## src/rtl/mem_lsu_ctrl_pkg.sv

```systemverilog
// Shared types and encodings for the MEM-stage load/store sequencer.
package mem_pkg;

  typedef enum logic [2:0] {StIdle, StRd, StWait, StCap, StWr, StResp} lsu_state_t;

  localparam logic [2:0] F3_B  = 3'b000;
  localparam logic [2:0] F3_H  = 3'b001;
  localparam logic [2:0] F3_W  = 3'b010;
  localparam logic [2:0] F3_BU = 3'b100;
  localparam logic [2:0] F3_HU = 3'b101;

  localparam logic [1:0] MEM_IDLE = 2'b00;
  localparam logic [1:0] MEM_WR   = 2'b01;
  localparam logic [1:0] MEM_RD   = 2'b10;

  // Illegal width codes, unsigned stores and misaligned halfword/word accesses all fault.
  function automatic logic lsu_fault(input logic we, input logic [2:0] funct3,
                                     input logic [1:0] addr_lo);
    case (funct3)
      F3_B:    return 1'b0;
      F3_H:    return addr_lo[0];
      F3_W:    return addr_lo != 2'b00;
      F3_BU:   return we;
      F3_HU:   return we | addr_lo[0];
      default: return 1'b1;
    endcase
  endfunction

endpackage

```

## src/rtl/mem_lsu_ctrl_if.sv

```systemverilog
// Pipeline request/response and data-memory bus of the load/store sequencer.
interface mem_lsu_ctrl_if;
  logic        i_req;
  logic        i_we;
  logic [2:0]  i_funct3;
  logic [31:0] i_addr;
  logic [31:0] i_wdata;
  logic        o_stall;
  logic        o_done;
  logic [31:0] o_rdata;
  logic        o_misalign;
  logic [31:0] o_memAddr;
  logic [1:0]  o_ctrlMEM;
  logic [31:0] o_writeData;
  logic [31:0] i_memReadData;

  modport master (
    output i_req, i_we, i_funct3, i_addr, i_wdata, i_memReadData,
    input  o_stall, o_done, o_rdata, o_misalign, o_memAddr, o_ctrlMEM, o_writeData
  );

  modport slave (
    input  i_req, i_we, i_funct3, i_addr, i_wdata, i_memReadData,
    output o_stall, o_done, o_rdata, o_misalign, o_memAddr, o_ctrlMEM, o_writeData
  );
endinterface

```

## src/rtl/mem_lsu_ctrl_lane_align.sv

```systemverilog
// Combinational lane extraction for loads and byte/halfword merge for stores.
module mem_lane_align
  import mem_pkg::*;
(
  input  logic [2:0]  funct3_i,
  input  logic [1:0]  lane_i,
  input  logic [31:0] word_i,
  input  logic [31:0] wdata_i,
  output logic [31:0] load_o,
  output logic [31:0] store_o
);

  logic [7:0]  byte_sel;
  logic [15:0] half_sel;

  always_comb begin
    byte_sel = word_i[{lane_i, 3'b000} +: 8];
    half_sel = lane_i[1] ? word_i[31:16] : word_i[15:0];

    case (funct3_i)
      F3_B:    load_o = {{24{byte_sel[7]}}, byte_sel};
      F3_BU:   load_o = {24'd0, byte_sel};
      F3_H:    load_o = {{16{half_sel[15]}}, half_sel};
      F3_HU:   load_o = {16'd0, half_sel};
      default: load_o = word_i;
    endcase

    store_o = wdata_i;
    case (funct3_i)
      F3_B: begin
        store_o = word_i;
        store_o[{lane_i, 3'b000} +: 8] = wdata_i[7:0];
      end
      F3_H: begin
        store_o = word_i;
        store_o[{lane_i[1], 4'b0000} +: 16] = wdata_i[15:0];
      end
      default: ;
    endcase
  end

endmodule

```

## src/rtl/mem_lsu_ctrl.sv

```systemverilog
// Load/store sequencer: stalls the MEM stage while it runs a read, write or
// read-modify-write against word-addressed data memory.
module mem_lsu_ctrl
  import mem_pkg::*;
#(
  parameter int unsigned READ_LAT = 1
) (
  input logic           i_clk,
  input logic           i_reset,
  mem_lsu_ctrl_if.slave bus
);

  localparam int unsigned CntW = $clog2(READ_LAT + 1);

  lsu_state_t      state_q, state_d;
  logic            we_q, fault_q;
  logic [2:0]      funct3_q;
  logic [31:0]     addr_q, result_q, wword_q;
  logic [CntW-1:0] cnt_q;
  logic [31:0]     load_val, store_word;
  logic            req_fault;

  assign req_fault = lsu_fault(bus.i_we, bus.i_funct3, bus.i_addr[1:0]);

  // wword_q holds the raw store data until CAP replaces it with the merged word.
  mem_lane_align u_lane_align (
    .funct3_i (funct3_q),
    .lane_i   (addr_q[1:0]),
    .word_i   (bus.i_memReadData),
    .wdata_i  (wword_q),
    .load_o   (load_val),
    .store_o  (store_word)
  );

  always_ff @(posedge i_clk) begin
    if (i_reset) state_q <= StIdle;
    else         state_q <= state_d;
  end

  always_comb begin
    state_d = state_q;
    unique case (state_q)
      StIdle: begin
        if (bus.i_req) begin
          if (req_fault)                     state_d = StResp;
          else if (bus.i_we && bus.i_funct3 == F3_W) state_d = StWr;
          else                               state_d = StRd;
        end
      end
      StRd:    state_d = (READ_LAT > 1) ? StWait : StCap;
      StWait:  if (cnt_q == CntW'(1)) state_d = StCap;
      StCap:   state_d = we_q ? StWr : StResp;
      StWr:    state_d = StResp;
      StResp:  state_d = StIdle;
      default: state_d = StIdle;
    endcase
  end

  always_ff @(posedge i_clk) begin
    if (i_reset) begin
      we_q     <= 1'b0;
      fault_q  <= 1'b0;
      funct3_q <= 3'd0;
      addr_q   <= 32'd0;
      result_q <= 32'd0;
      wword_q  <= 32'd0;
      cnt_q    <= '0;
    end else begin
      if (state_q == StIdle && bus.i_req) begin
        we_q     <= bus.i_we;
        fault_q  <= req_fault;
        funct3_q <= bus.i_funct3;
        addr_q   <= bus.i_addr;
        wword_q  <= bus.i_wdata;
      end
      if (state_q == StRd)        cnt_q <= CntW'(READ_LAT - 1);
      else if (state_q == StWait) cnt_q <= cnt_q - CntW'(1);
      if (state_q == StCap) begin
        if (we_q) wword_q  <= store_word;
        else      result_q <= load_val;
      end
    end
  end

  always_comb begin
    bus.o_ctrlMEM   = MEM_IDLE;
    bus.o_memAddr   = 32'd0;
    bus.o_writeData = 32'd0;
    bus.o_done      = 1'b0;
    bus.o_rdata     = 32'd0;
    bus.o_misalign  = 1'b0;
    unique case (state_q)
      StRd: begin
        bus.o_ctrlMEM = MEM_RD;
        bus.o_memAddr = {addr_q[31:2], 2'b00};
      end
      StWr: begin
        bus.o_ctrlMEM   = MEM_WR;
        bus.o_memAddr   = {addr_q[31:2], 2'b00};
        bus.o_writeData = wword_q;
      end
      StResp: begin
        bus.o_done     = 1'b1;
        bus.o_misalign = fault_q;
        bus.o_rdata    = (we_q || fault_q) ? 32'd0 : result_q;
      end
      default: ;
    endcase
    bus.o_stall = bus.i_req & (state_q != StResp);
  end

endmodule

```

## src/flat_wrapper.sv

```systemverilog
// flat-port wrapper written by rule: the top's interface ports become plain ports
module mem_lsu_ctrl_flat import mem_pkg::*;
#(
  parameter int unsigned READ_LAT = 1
)
  (i_clk, i_reset, bus_i_req, bus_i_we, bus_i_funct3, bus_i_addr, bus_i_wdata, bus_i_memReadData, bus_o_stall, bus_o_done, bus_o_rdata, bus_o_misalign, bus_o_memAddr, bus_o_ctrlMEM, bus_o_writeData);
  mem_lsu_ctrl_if bus_i ();
  input logic i_clk;
  input logic i_reset;
  input wire logic [$bits(bus_i.i_req)-1:0] bus_i_req;
  input wire logic [$bits(bus_i.i_we)-1:0] bus_i_we;
  input wire logic [$bits(bus_i.i_funct3)-1:0] bus_i_funct3;
  input wire logic [$bits(bus_i.i_addr)-1:0] bus_i_addr;
  input wire logic [$bits(bus_i.i_wdata)-1:0] bus_i_wdata;
  input wire logic [$bits(bus_i.i_memReadData)-1:0] bus_i_memReadData;
  output wire logic [$bits(bus_i.o_stall)-1:0] bus_o_stall;
  output wire logic [$bits(bus_i.o_done)-1:0] bus_o_done;
  output wire logic [$bits(bus_i.o_rdata)-1:0] bus_o_rdata;
  output wire logic [$bits(bus_i.o_misalign)-1:0] bus_o_misalign;
  output wire logic [$bits(bus_i.o_memAddr)-1:0] bus_o_memAddr;
  output wire logic [$bits(bus_i.o_ctrlMEM)-1:0] bus_o_ctrlMEM;
  output wire logic [$bits(bus_i.o_writeData)-1:0] bus_o_writeData;
  assign bus_i.i_req = bus_i_req;
  assign bus_i.i_we = bus_i_we;
  assign bus_i.i_funct3 = bus_i_funct3;
  assign bus_i.i_addr = bus_i_addr;
  assign bus_i.i_wdata = bus_i_wdata;
  assign bus_i.i_memReadData = bus_i_memReadData;
  assign bus_o_stall = bus_i.o_stall;
  assign bus_o_done = bus_i.o_done;
  assign bus_o_rdata = bus_i.o_rdata;
  assign bus_o_misalign = bus_i.o_misalign;
  assign bus_o_memAddr = bus_i.o_memAddr;
  assign bus_o_ctrlMEM = bus_i.o_ctrlMEM;
  assign bus_o_writeData = bus_i.o_writeData;
  mem_lsu_ctrl #(.READ_LAT(READ_LAT)) u_core (.i_clk(i_clk), .i_reset(i_reset), .bus(bus_i));
endmodule
```

## config.mk

```make
export PLATFORM = ihp-sg13g2
export DESIGN_NAME = mem_lsu_ctrl_flat
export DESIGN_NICKNAME = d
export VERILOG_FILES = /design/src/rtl/mem_lsu_ctrl_pkg.sv /design/src/rtl/mem_lsu_ctrl_if.sv /design/src/rtl/mem_lsu_ctrl_lane_align.sv /design/src/rtl/mem_lsu_ctrl.sv /design/src/flat_wrapper.sv
export SDC_FILE = /design/constraint.sdc
export NUM_CORES = 1
export LEC_CHECK = 0
export BUFFER_PORTS_ARGS = -buffer_cell sg13g2_buf_2
export CELL_PAD_IN_SITES_DETAIL_PLACEMENT = 1
export CELL_PAD_IN_SITES_GLOBAL_PLACEMENT = 2
export CORE_MARGIN = 18
export CORE_UTILIZATION = 34
export CTS_CLUSTER_DIAMETER = 30
export DETAILED_ROUTE_END_ITERATION = 16
export PLACE_DENSITY_LB_ADDON = 0.08
export SETUP_SLACK_MARGIN = 0.5
export SYNTH_ARGS = -nofsm -noshare
export SYNTH_HDL_FRONTEND = slang
export SYNTH_HIERARCHICAL = 1
export SYNTH_SLANG_ARGS = --single-unit
export TNS_END_PERCENT = 20
```

## constraint.sdc

```tcl
create_clock -name i_clk -period 1.6 [get_ports i_clk]
set_clock_uncertainty 0.05 [all_clocks]
set_input_delay 0.08 -clock i_clk [delete_from_list [all_inputs] [get_ports i_clk]]
set_output_delay 0.08 -clock i_clk [all_outputs]
set_load 0.03 [all_outputs]
```

Word-level counts from Yosys, hierarchy flattened --
Index checks and enable logic that the tools add are counted.
Word-level totals: flip-flop bits (word level) 105, input bits 103, output and inout bits 101, word-level logic and storage cells 68
Cells by class: add/sub/neg operators 3, equality and inequality tests 16, shift operators 5, muxes and demuxes 22, bitwise logic cells 3, reductions and logical operators 11
Operators by type and width (count):
- 32-bit 2-to-1 mux | 7
- 32-bit case mux with 4 select lines | 1
- 32-bit bitwise mux | 2
- 32-bit case mux with 2 select lines | 1
- 16-bit by 7-bit variable shift with 32-bit output (first input constant) | 1
- 8-bit by 7-bit variable shift with 32-bit output (first input constant) | 1
- 16-bit by 7-bit indexed part select with 32-bit output | 1
- 32-bit by 6-bit indexed part select with 8-bit output | 1
- 8-bit by 7-bit indexed part select with 32-bit output | 1
- 3-bit == test (second input constant) | 6
- 16-bit 2-to-1 mux | 1
- 3-bit case mux with 5 select lines | 1
- 5-bit negation with 7-bit output | 2
- 3-bit 2-to-1 mux | 4
- 3-bit by 1-bit == test with 1-bit output (second input constant) | 3
- 3-bit by 2-bit == test with 1-bit output (second input constant) | 3
- 3-bit zero test | 3
- 1-bit case mux with 5 select lines | 1
- 4-bit inequality test (second input constant) | 1
- 2-bit case mux with 2 select lines | 1
- 2-bit AND reduction | 2
- 2-bit OR reduction | 2
- 1-bit 2-to-1 mux | 3
- 3-bit inequality test (second input constant) | 1
- other kinds (9) | 10

Depth between registers and ports, before layout --
Gate-level depths: netlist of run 1.
depth in word-level cells 6, gate-level depth with buffers 10, gate-level depth less buffers 6

Hierarchy --
Netlist of run 1, hierarchy kept.
Modules (own cells, without submodules):
- mem_lsu_ctrl | instances 1, cells each 657, area an instance 10285.7 µm², seq. area each 5143.8 µm²
- mem_lane_align | instances 1, cells each 242, area an instance 2512.0 µm², seq. area each 0.0 µm²

Least setup slack after synthesis of run 1 --
Ideal clock, no wire load.
kind reg-to-reg, start register u_core.addr_q[1], end register u_core.wword_q[23], library setup time 123 ps, data arrival time 1020 ps, data required time 1427 ps, path slack 408 ps, cell stages (with the launch flop) 9, path buffers 2, period minus slack after synthesis 1192 ps, path through dfrbpq_1 buf_8 inv_1 nor2_2 buf_4 mux2_1 mux2_1 o21ai_1 a21oi_1
Between the ends: word-level cells in the longest chain between the ends 6, elaborated cells between the ends (all ways) 11
Ends and longest elaborated chain:
- start, declared | line mem_lsu_ctrl.sv:18 | logic [31:0] addr_q, result_q, wword_q;
- start signal, assigned | line mem_lsu_ctrl.sv:73 | addr_q <= bus.i_addr;
- 5-bit negation with 7-bit output, on equally long branches | line mem_lsu_ctrl_lane_align.sv:36, mem_lsu_ctrl_lane_align.sv:32
- 16-bit by 7-bit indexed part select with 32-bit output, or another cell as far along | line mem_lsu_ctrl_lane_align.sv:36 | store_o[{lane_i[1], 4'b0000} +: 16] = wdata_i[15:0];
- 32-bit bitwise mux, on equally long branches | line mem_lsu_ctrl_lane_align.sv:36, mem_lsu_ctrl_lane_align.sv:32
- 32-bit case mux with 2 select lines * | line mem_lsu_ctrl_lane_align.sv:29 | case (funct3_i)
- named net u_core.store_word[23] | line mem_lsu_ctrl.sv:20 | logic [31:0] load_val, store_word;
- 32-bit 2-to-1 mux * | line mem_lsu_ctrl.sv:79 | if (we_q) wword_q <= store_word;
- 32-bit 2-to-1 mux * | line mem_lsu_ctrl.sv:78 | if (state_q == StCap) begin
- end signal, assigned | line mem_lsu_ctrl.sv:74 | wword_q <= bus.i_wdata;
- end signal, assigned | line mem_lsu_ctrl.sv:79
- end, declared | line mem_lsu_ctrl.sv:18
Mark *: on every way through the listed nets, which the timed path passes. The rest lies on a longest branch. A chain may end at the register's enable or synchronous reset.

Worst setup path after layout of run 1 --
start register u_core.state_q[1], end output bus_o_writeData[11]
Between the ends: word-level cells in the longest chain between the ends 2
Ends and longest elaborated chain:
- start, declared | line mem_lsu_ctrl.sv:15 | lsu_state_t state_q, state_d;
- start signal, assigned | line mem_lsu_ctrl.sv:36 | if (i_reset) state_q <= StIdle;
- start signal, assigned | line mem_lsu_ctrl.sv:37 | else state_q <= state_d;
- 3-bit == test | line mem_lsu_ctrl.sv:92 | unique case (state_q)
- 32-bit 2-to-1 mux | line mem_lsu_ctrl.sv:92
- end, declared | line flat_wrapper.sv:22 | output wire logic [$bits(bus_i.o_writeData)-1:0] bus_o_writeData;
Every way passes these cells.

==> results of run 1 <==
==> power groups by stage <==
stage	clock (W)	sequential, W	combinational (W)
6_report	0.00235	0.00454	0.00436
5_1_grt	0.00251	0.00459	0.00477
4_1_cts	0.00242	0.00454	0.00348
3_5_place_dp	0	0.00457	0.00311
3_3_place_gp	0	0.00457	0.00309
2_1_floorplan	0	0.00443	0.00242
==> through the flow <==
stage / worst slack [ns] / cells
CTS: 0.191 / 1345
finish: 0.235 / 1394
global placement: 0.209 / 1245
global route: 0.139 / 1394
detailed placement: 0.174 / 1245
floorplan: 0.466 / 1004
==> flip-flops by register name, summed over array words and instances (netlist names) <==
name	flops
u_core/state_q	3
u_core/result_q	32
u_core/fault_q	1
u_core/funct3_q	3
u_core/we_q	1
u_core/cnt_q	1
u_core/addr_q	32
u_core/wword_q	32
==> how the worst min path moves through the flow <==
stage / start / end / slack [ns] / depth (start not counted)
floorplan: bus_i_addr[0] / u_core/addr_q[0] / 0.14 / 2
global placement: bus_i_addr[4] / u_core/addr_q[4] / 0.20 / 3
detailed placement: bus_i_addr[23] / u_core/addr_q[23] / 0.21 / 3
CTS: bus_i_memReadData[1] / u_core/result_q[1] / 0.01 / 5
global route: bus_i_wdata[26] / u_core/wword_q[26] / -0.004 / 5
finish: bus_i_wdata[26] / u_core/wword_q[26] / 0.003 / 5
==> repair_timing <==
| item | CTS | global route |
|---|---|---|
| hold buffers | 68 | 0 |
| pin swaps | 6 | 47 |
| endpoints found under the setup margin | 201 | 202 |
| hold endpoints to repair | 69 | 0 |
| setup buffers | 8 | 49 |
| resized for setup | 102 | 166 |
==> tightest hold or removal path, cell delays in order <==
cell and delay, ns:
sg13g2_buf_2 0.06, sg13g2_inv_1 0.04, sg13g2_nor3_2 0.04, sg13g2_a21oi_2 0.05, sg13g2_a21oi_1 0.06
==> placed cells by master, fill, tap and decap left out, types with 48 or more instances in the layout <==
| cell | count |
|---|---|
| sg13g2_buf_1 | 99 |
| sg13g2_buf_8 | 73 |
| sg13g2_o21ai_1 | 81 |
| sg13g2_a21oi_1 | 95 |
| sg13g2_nand2_1 | 164 |
| sg13g2_buf_2 | 167 |
| sg13g2_dlygate4sd3_1 | 68 |
| sg13g2_dfrbpq_1 | 99 |
| sg13g2_and2_1 | 95 |
| sg13g2_inv_1 | 48 |
| sg13g2_tiehi | 105 |
==> metal layers <==
metal   vias to the layer above  wire, um  track usage
Metal1                     3960         -            -
Metal3                      117     17300        0.157
Metal4                        3       801            0
Metal5                        -        12            0
Metal2                     3448     21200        0.232
==> final cells by class <==
| type | count | area (sq um) |
|---|---|---|
| Multi-Input combinational cell | 672 | 6550 |
| Fill cell | 2546 | 17900 |
| Inverter | 42 | 234 |
| Tie cell | 107 | 777 |
| Timing Repair Buffer | 444 | 5930 |
| Clock inverter | 7 | 38.1 |
| Sequential cell | 105 | 5150 |
| Clock buffer | 17 | 749 |
==> cell families (layout without fill, tap and decap cells) <==
| group | Yosys count | in the layout | synth area share |
|---|---|---|---|
| AOI/OAI and AO/OA | 227 | 227 | 0.167 |
| other | 2 | 107 | 0.00113 |
| buffers and inverters | 120 | 510 | 0.102 |
| and+or+nand+nor | 407 | 407 | 0.274 |
| muxes | 36 | 36 | 0.0510 |
| xor gates and xnor gates | 2 | 2 | 0.00227 |
| DFF | 105 | 105 | 0.402 |
==> cells in the mapped netlist (2+ instances only) <==
cell type        count
sg13g2_nor2_1       20
sg13g2_a22oi_1      30
sg13g2_buf_2        16
sg13g2_dfrbpq_1    105
sg13g2_a21oi_1     109
sg13g2_nand2_1     172
sg13g2_mux2_1       36
sg13g2_nor2_2       17
sg13g2_nand3_1       3
sg13g2_buf_8        16
sg13g2_nor2b_2       2
sg13g2_nor3_1       46
sg13g2_buf_4        20
sg13g2_xnor2_1       2
sg13g2_o21ai_1      81
sg13g2_nor3_2       11
sg13g2_inv_1        42
sg13g2_nand3b_1      7
sg13g2_buf_16        2
sg13g2_nand2b_1      8
sg13g2_or2_1        12
sg13g2_buf_1        24
sg13g2_nor2b_1       3
sg13g2_and2_1      101
sg13g2_a21o_1        6
==> metrics, run 1 <==
global-route total usage across every layer=0.0952; Slew headroom=0.901; Internal Pwr Total=0.00794 W; grt ovf=0; number of global-route vias before repair=7939; Comb pwr share=0.388; initial DRC count=355; post-detail-place hpwl=30400 um; CP max FO=8; Switching Power=0.00332 W; share of synthesized area occupied by flip-flops and latches=0.402; slew at the pin closest to its max-slew limit=0.249 ns; Clock Tree Buf Depth=2; floorplan die area=0.0529 sq mm; Worst path depth=7; max-slew violations=0; maximum clock frequency=732 MHz; startpoint type of the worst setup path=flip-flop; most used flip-flop cell after synthesis=sg13g2_dfrbpq_1; endpoint arrival time on the critical path=1.24 ns; library cell contributing the largest single delay on the critical path=sg13g2_dfrbpq_2; synthesis-stage register bit count=105; area of placed instances=0.0153 sq mm; setup_tns=0 ns; setup-violating endpoint count in the final report=0; CP required=1.47 ns; final clock period utilization by the worst path=0.853; pwr/cell area=579 mW/mm^2; remaining antenna violation count after routing=0; aggregate routed wire length=39300 um; kind of end point of the critical path=primary output; maximum vdd drop=14.4 mV; class of the tightest hold or removal check=in -> reg; total via count after detailed routing=7528; RSZ-0062 raised after global routing=yes; pin count of the biggest net entering global routing=17; number of CTS-inserted buffers=17; Switching Fraction=0.295; biggest cell delay along the critical path=0.22 ns; Critical Path Sink=bus_o_writeData[11]; final hold violation count=0; number of nets in the final layout=1492; First-pass DRT Iterations=4; root cell of the clock tree=sg13g2_buf_8; number of top-level pins=204; antenna violations before repair=0; largest cells by area after synthesis=sg13g2_dfrbpq_1 (40%), sg13g2_nand2_1 (9.8%), sg13g2_a21oi_1 (7.7%), sg13g2_and2_1 (7.2%), sg13g2_o21ai_1 (5.7%); H-tree levels=4; count of buffers inserted at the top-level ports=201; antenna diode count=0; CP delay by family, top=buffers and inverters; wire length of the first global-routing pass=56700 um; critical path start-end classification=reg -> out; result of the run=complete, but fails checks; clock tree from TritonCTS=built; DR DRC count=0; Tapcell Cnt=0; average cell area after synthesis=14.2 sq um; Buf/Inv on CP=4; clock-pin slew on the worst setup and hold paths=0.03 ns; Critical Path Start=u_core/state_q[1]; leakage component of the power=1160 nW; relative contribution of sequential cells to total power=0.404; cell area after synthesis=0.0128 sq mm; reg2reg end=u_core/wword_q[19]; final critical path time including I/O delays and setup=1.37 ns; clock latency of the later-clocked register in the worst-skew pair=0.30 ns; count of unique library cells instantiated by Yosys=33; count of warnings emitted by yosys=5; area of the core=0.0373 sq mm; ordered cell list for the critical path=buf_8 -> or2_1 -> nor2_2 -> buf_8 -> buf_8 -> and2_1 -> buf_2; worst reg2reg path depth=8; reported max-cap violation count=0; most common cell type on the critical path=sg13g2_buf_8; wire length per cell after detailed routing=28.2 um; DIE WIDTH=230 um; initial core utilization=0.343; most area-hungry cell type in the Yosys netlist=sg13g2_dfrbpq_1; vertical extent of the die=230 um; clk sink count=105; clock group share of total power=0.208; failing checks=max-fanout violations; Pwr Total=0.0113 W; Area growth, synth to finish=51.9%; number of cell rows=51; weighted congestion at the end of routability-driven global placement=0.515; number of max-fanout violations in the final report=1; FF-to-FF setup slack=0.27 ns; area share of the largest cell type after synthesis=0.402; number of cells produced by synthesis=899; area of all placed cells without fillers=0.0194 sq mm; post-detailed-route via-to-cell ratio=5.40; fraction of layout cells with a size suffix above 1=0.272; final design utilization=0.521; RR Startpoint=u_core/state_q[1]; worst slack on hold paths=0.00269 ns
No activity file was read; power rests on OpenSTA's default activity.
==> run 2: changes to the inputs <==
- ABC_AREA: default -> 1
- CORE_MARGIN: 18 -> default
- CORE_UTILIZATION: 34 -> 33
- SETUP_SLACK_MARGIN: 0.5 -> default
==> metrics, run 2 <==
post-detailed-route via-to-cell ratio=5.24; clock tree from TritonCTS=built; maximum vdd drop=23.0 mV; Clock Tree Buf Depth=2; average cell area after synthesis=13.0 sq um; CP max FO=8; clock latency of the later-clocked register in the worst-skew pair=0.30 ns; number of cells produced by synthesis=970; final critical path time including I/O delays and setup=1.46 ns; number of top-level pins=204; count of warnings emitted by yosys=5; pwr/cell area=647 mW/mm^2; post-placement worst setup slack=0.0947 ns; most used standard cell by instance count after synthesis=sg13g2_nand2_1; result of the run=complete, but fails checks; final clock period utilization by the worst path=0.915; cell area after synthesis=0.0126 sq mm; fraction of layout cells with a size suffix above 1=0.203; aggregate routed wire length=37900 um; kind of end point of the critical path=primary output; pin count of the biggest net entering global routing=17; ordered cell list for the critical path=inv_1 -> nor3_2 -> nor2_2 -> buf_1 -> nor2_1 -> buf_2; clk sink count=105; wire length per cell after detailed routing=26.7 um; First-pass DRT Iterations=4; number of max-fanout violations in the final report=1; failing checks=max-fanout violations; setup-violating endpoint count in the final report=0; root cell of the clock tree=sg13g2_buf_8; footprint of the flip-flops and latches=0.00514 sq mm; DIE WIDTH=230 um; initial core utilization=0.336; commonest non-fill, non-tap cell in the layout=sg13g2_buf_2; area of the core=0.0376 sq mm; FF-to-FF setup slack=0.18 ns; largest cells by area after synthesis=sg13g2_dfrbpq_1 (41%), sg13g2_o21ai_1 (10%), sg13g2_nand2_1 (8.9%), sg13g2_a21oi_1 (7.2%), sg13g2_nand3_1 (5.3%); synthesis-stage register bit count=105; final hold violation count=0; Metal3 Routed Length=17600 um; endpoint arrival time on the critical path=1.33 ns; RSZ-0062 raised after global routing=yes; CP delay by family, top=buffers and inverters; share of synthesized area occupied by flip-flops and latches=0.408; multi-input logic area=0.00605 sq mm; area share of the largest cell type after synthesis=0.408; weighted congestion at the end of routability-driven global placement=0.537; Routed Metal2 length=19700 um; count of buffers inserted at the top-level ports=201; number of CTS-inserted buffers=17; initial DRC count=365; global-route total usage across every layer=0.0935; biggest cell delay along the critical path=0.24 ns; library cell contributing the largest single delay on the critical path=sg13g2_dfrbpq_1; number of nets in the final layout=1519; vertical extent of the die=230 um; startpoint type of the worst setup path=flip-flop; most used flip-flop cell after synthesis=sg13g2_dfrbpq_1; Area growth, synth to finish=37.1%; clock-pin slew on the worst setup and hold paths=0.03 ns; most frequent cells after synthesis=sg13g2_nand2_1 (155), sg13g2_o21ai_1 (140), sg13g2_dfrbpq_1 (105); DR DRC count=0; total via count after detailed routing=7442; final worst slack=0.137 ns; Metal4 wire length=598 um; maximum clock frequency=683 MHz; number of global-route vias before repair=8101; antenna violations before repair=0; leakage component of the power=1230 nW; max-slew violations=0; most area-hungry cell type in the Yosys netlist=sg13g2_dfrbpq_1; CP required=1.47 ns; area of placed instances=0.0153 sq mm; FILL cells=2801; H-tree levels=4; reported max-cap violation count=0; antenna diode count=0; critical path start-end classification=reg -> out; largest registers in the final layout=u_core/addr_q (32), u_core/result_q (32), u_core/wword_q (32); slew at the pin closest to its max-slew limit=0.294 ns; highest-count cells in the layout ignoring fill and taps=sg13g2_buf_2 (211), sg13g2_nand2_1 (154), sg13g2_o21ai_1 (140); post-detail-place hpwl=30700 um; floorplan die area=0.0531 sq mm; class of the tightest hold or removal check=in -> reg; number of cell rows=51; grt ovf=0; count of unique library cells instantiated by Yosys=31; Buf/Inv on CP=3; remaining antenna violation count after routing=0; Slew headroom=0.883; area of all placed cells without fillers=0.0173 sq mm; Tapcell Cnt=0; wire length of the first global-routing pass=57000 um
==> run 2: cell types whose count changed in the layout (fill, tap and decap cells not counted), sizes merged, moves of 8 or more <==
| cell | delta |
|---|---|
| a22oi | -27 |
| nand3 | +71 |
| buf | -52 |
| nor2 | +49 |
| or2 | -12 |
| mux2 | -36 |
| a21oi | -8 |
| and2 | -94 |
| inv | +60 |
| nor2b | +39 |
| o21ai | +59 |
==> run 2: per-stage QoR <==
step	power, W	util	TNS, ns	hold slack (ns)	cells
2_1_floorplan	0.00749	-	0	0.0859	1075
3_3_place_gp	0.00868	0.407	0	0.166	1318
3_5_place_dp	0.00873	0.407	0	0.165	1320
4_1_cts	0.0112	0.458	0	0.00184	1412
5_1_grt	0.0119	0.460	-0.117	0.00673	1421
6_report	0.0112	0.460	0	0.0171	1421
==> run 2: power by group <==
part | switching, W | internal, W | total [W]
Sequential | 0.000315 | 0.00446 | 0.00477
Clock | 0.000818 | 0.00151 | 0.00233
Combinational | 0.00262 | 0.00145 | 0.00408
Total | 0.00376 | 0.00742 | 0.0112
==> run 2: logic make-up (layout without fill, tap and decap cells) <==
kind of cell / count (synthesis) / count (layout) / share of synthesized area
simple gates: 445 / 445 / 0.301
compound gates: 245 / 245 / 0.177
buf+inv: 172 / 518 / 0.111
flops: 105 / 105 / 0.408
other cells: 2 / 107 / 0.00115
xor+xnor: 1 / 1 / 0.00115
==> run 2: timing repair <==
item / 4_1_cts / 5_1_grt
setup buffers: 0 / 9
setup endpoints to repair: 8 / 38
hold buffers: 68 / 0
pin swaps: 0 / 2
gates resized for setup: 1 / 4
hold endpoints to repair: 70 / 0
==> run 2: routing by layer <==
metal,up-vias,track usage,part of all wire
Metal5,-,0,0
Metal4,0,0.00179,0.016
Metal3,73,0.158,0.46
Metal2,3328,0.221,0.52
Metal1,4041,-,-
==> run 2: path summary, 6_finish.rpt <==
check	end	cells past startpoint	start
worst max-delay path	bus_o_memAddr[4]	6	u_core/state_q[0]
worst min-delay path	u_core/wword_q[5]	3	bus_i_wdata[5]
worst max register to register	u_core/result_q[30]	8	u_core/addr_q[1]
worst min register to register	u_core/addr_q[17]	2	u_core/addr_q[17]
==> run 2: tightest hold or removal path: cells and delay by family <==
kind	cells	cell delay, ns
AOI/OAI and AO/OA	2	0.18
buffers and inverters	1	0.05
==> run 2: area by class of cell <==
type | instances | share of cell area
flip-flops and latches | 105 | 0.298
clock buffers | 17 | 0.0434
inverters | 102 | 0.0339
clock inverters | 7 | 0.00220
repair buffers | 392 | 0.228
tie cells | 107 | 0.0449
multi-input cells | 691 | 0.350
==> run 3: changes to the inputs <==
- CORE_UTILIZATION: 33 -> 32
- PLACE_DENSITY_LB_ADDON: 0.08 -> 0.1
- SYNTH_HIERARCHICAL: 1 -> default
==> metrics, run 3 <==
result of the run=complete, but fails checks; failing checks=negative hold slack, max-fanout violations; Comb pwr share=0.326; initial core utilization=0.323; clk sink count=105; most common cell type on the critical path=sg13g2_nand2_1; maximum vdd drop=13.1 mV; CP max FO=8; cell area after synthesis=0.0116 sq mm; fin cells=1322; DIE WIDTH=225 um; maximum clock frequency=676 MHz; First-pass DRT Iterations=4; reported max-cap violation count=0; count of warnings emitted by yosys=1; pwr/cell area=631 mW/mm^2; Pwr Total=0.0104 W; number of nets in the final layout=1420; kind of end point of the critical path=flip-flop; slew at the pin closest to its max-slew limit=0.312 ns; biggest cell delay along the critical path=0.26 ns; area of placed instances=0.0144 sq mm; reg2reg end=u_core.wword_q[6]; Switching Fraction=0.317; setup_tns=0 ns; instance count after placement with tap cells included=1221; number of max-fanout violations in the final report=1; post-placement worst setup slack=0.114 ns; root cell of the clock tree=sg13g2_buf_8; average cell area after synthesis=13.1 sq um; remaining antenna violation count after routing=0; synthesis-stage register bit count=105; highest-count cells in the layout ignoring fill and taps=sg13g2_buf_2 (212), sg13g2_a21oi_1 (157), sg13g2_o21ai_1 (124); most area-hungry cell type in the Yosys netlist=sg13g2_dfrbpq_1; Switching Power=0.00329 W; final hold violation count=1; initial DRC count=410; Area growth, synth to finish=41.4%; CP required=1.72 ns; startpoint type of the worst setup path=flip-flop; number of cells on the worst hold path=3; RSZ-0062 raised after global routing=no; footprint of the flip-flops and latches=0.00514 sq mm; wire length per cell after detailed routing=28.4 um; area share of the largest cell type after synthesis=0.443; most used flip-flop cell after synthesis=sg13g2_dfrbpq_1; number of global-route vias before repair=7768; leakage component of the power=1180 nW; share of synthesized area occupied by flip-flops and latches=0.443; worst slack on hold paths=-0.00158 ns; Slew headroom=0.876; antenna diode count=0; number of cell rows=50; pin count of the biggest net entering global routing=17; ordered cell list for the critical path=nor2_2 -> nand2_1 -> nand2_1 -> nand2_1 -> a21oi_2 -> nand2_1 -> a21oi_1; fraction of layout cells with a size suffix above 1=0.208; area of the core=0.0359 sq mm; library cell contributing the largest single delay on the critical path=sg13g2_dfrbpq_1; DR DRC count=0; most frequent cells after synthesis=sg13g2_a21oi_1 (157), sg13g2_o21ai_1 (124), sg13g2_inv_1 (112), sg13g2_nand2_1 (112), sg13g2_dfrbpq_1 (105); total via count after detailed routing=7060; wire length of the first global-routing pass=56400 um; clock group share of total power=0.226; RR Startpoint=u_core.funct3_q[1]; antenna violations before repair=0; aggregate routed wire length=37500 um; commonest non-fill, non-tap cell in the layout=sg13g2_buf_2; final clock period utilization by the worst path=0.924; Tapcell Cnt=0; most used standard cell by instance count after synthesis=sg13g2_a21oi_1; Clock Tree Buf Depth=2; number of top-level pins=204; count of buffers inserted at the top-level ports=201; floorplan die area=0.0508 sq mm; global-route total usage across every layer=0.0980; H-tree levels=4; endpoint arrival time on the critical path=1.60 ns; max-slew violations=0; clock latency of the later-clocked register in the worst-skew pair=0.31 ns; critical path start-end classification=reg -> reg; weighted congestion at the end of routability-driven global placement=0.513; Worst Hold Endpoint=u_core.result_q[16]; grt ovf=0; area of all placed cells without fillers=0.0164 sq mm; class of the tightest hold or removal check=in -> reg; largest cells by area after synthesis=sg13g2_dfrbpq_1 (44%), sg13g2_a21oi_1 (12%), sg13g2_o21ai_1 (9.7%), sg13g2_nand2_1 (7.0%), sg13g2_inv_1 (5.3%); Internal Pwr Total=0.00707 W; number of cells produced by synthesis=884; count of unique library cells instantiated by Yosys=29; FILL cells=2693; clock tree from TritonCTS=built; FF-to-FF setup slack=0.12 ns; multi-input logic area=0.00525 sq mm; relative contribution of sequential cells to total power=0.449; largest registers in the final layout=u_core.addr_q (32), u_core.result_q (32), u_core.wword_q (32); post-detailed-route via-to-cell ratio=5.34; setup-violating endpoint count in the final report=0; number of CTS-inserted buffers=17; vertical extent of the die=225 um; final critical path time including I/O delays and setup=1.48 ns; worst reg2reg path depth=7; source of the worst hold timing path=bus_i_memReadData[16]; final worst slack=0.122 ns; post-detail-place hpwl=30400 um; clock-pin slew on the worst setup and hold paths=0.03 ns
[run 3: cell count changes after synthesis, moves of 9 or more]
cell,delta
sg13g2_nand2b_1,+11
sg13g2_buf_1,+16
sg13g2_buf_2,-14
sg13g2_a221oi_1,+9
sg13g2_nor3_2,-18
sg13g2_o21ai_1,-16
sg13g2_nand3_1,-55
sg13g2_inv_1,+19
sg13g2_nor2_1,-12
sg13g2_nor2b_1,-23
sg13g2_a21oi_1,+57
sg13g2_nand2_1,-43
[run 3: layout make-up]
| type | instances | area share |
|---|---|---|
| multi-input combinational | 597 | 0.320 |
| sequential | 105 | 0.313 |
| timing repair buffer | 371 | 0.230 |
| tie | 107 | 0.0473 |
| clock buffer | 17 | 0.0456 |
| inverter | 118 | 0.0417 |
| clock inverter | 7 | 0.00232 |
[run 3: kinds of logic (layout without fill, tap and decap cells)]
group | after synthesis | count (layout) | share of synthesized area
buffers and inverters | 180 | 513 | 0.105
DFF | 105 | 105 | 0.443
other | 2 | 107 | 0.00125
and+or+nand+nor | 297 | 297 | 0.210
AOI/OAI and AO/OA | 299 | 299 | 0.240
xor gates and xnor gates | 1 | 1 | 0.00125
[run 3: repair_timing]
action	CTS	global route
resized for setup	3	6
pin swaps	0	2
hold endpoints to repair	77	0
endpoints found under the setup margin	46	91
hold buffers	76	0
setup buffers	0	1
[run 3: layer usage]
layer	vias up	share of wire	wire length, um	track usage
Metal3	93	0.45	16800	0.156
Metal5	-	0.00040	15	0
Metal1	3745	-	-	-
Metal2	3220	0.53	20000	0.244
Metal4	2	0.018	686	0.00129
[run 3: worst max-delay path by stage]
stage | end | slack, ns | startpoint | cells past startpoint
after floorplan | bus_o_rdata[22] | 0.25 | u_core.state_q[1] | 6
after global placement | u_core.result_q[10] | 0.16 | u_core.state_q[0] | 6
after detailed placement | u_core.addr_q[3] | 0.11 | u_core.state_q[1] | 8
after CTS | bus_o_writeData[8] | -0.01 | u_core.state_q[1] | 7
after global routing | u_core.result_q[8] | 0.007 | u_core.state_q[0] | 6
final | u_core.wword_q[6] | 0.12 | u_core.funct3_q[1] | 7
[run 3: power by group through the flow]
stage | clock, W | sequential [W] | combinational (W)
2_1_floorplan | 0 | 0.00459 | 0.00220
3_3_place_gp | 0 | 0.00467 | 0.00320
3_5_place_dp | 0 | 0.00468 | 0.00323
4_1_cts | 0.00239 | 0.00465 | 0.00338
5_1_grt | 0.00249 | 0.00469 | 0.00378
6_report | 0.00234 | 0.00464 | 0.00337
[run 3: worst max-delay path, delay by kind of cell, from the launching register on]
kind             cells  cell delay [ns]
AO/OA/AOI/OAI        2             0.33
AND/OR/NAND/NOR      5             0.73
flip-flops           1             0.26
[run 3: through the flow]
stage                     hold WS, ns  utilization
after floorplan                 0.144            -
after global placement          0.190        0.400
after detailed placement        0.193        0.400
after CTS                     0.00331        0.456
after global routing          0.00268        0.457
final                        -0.00158        0.457
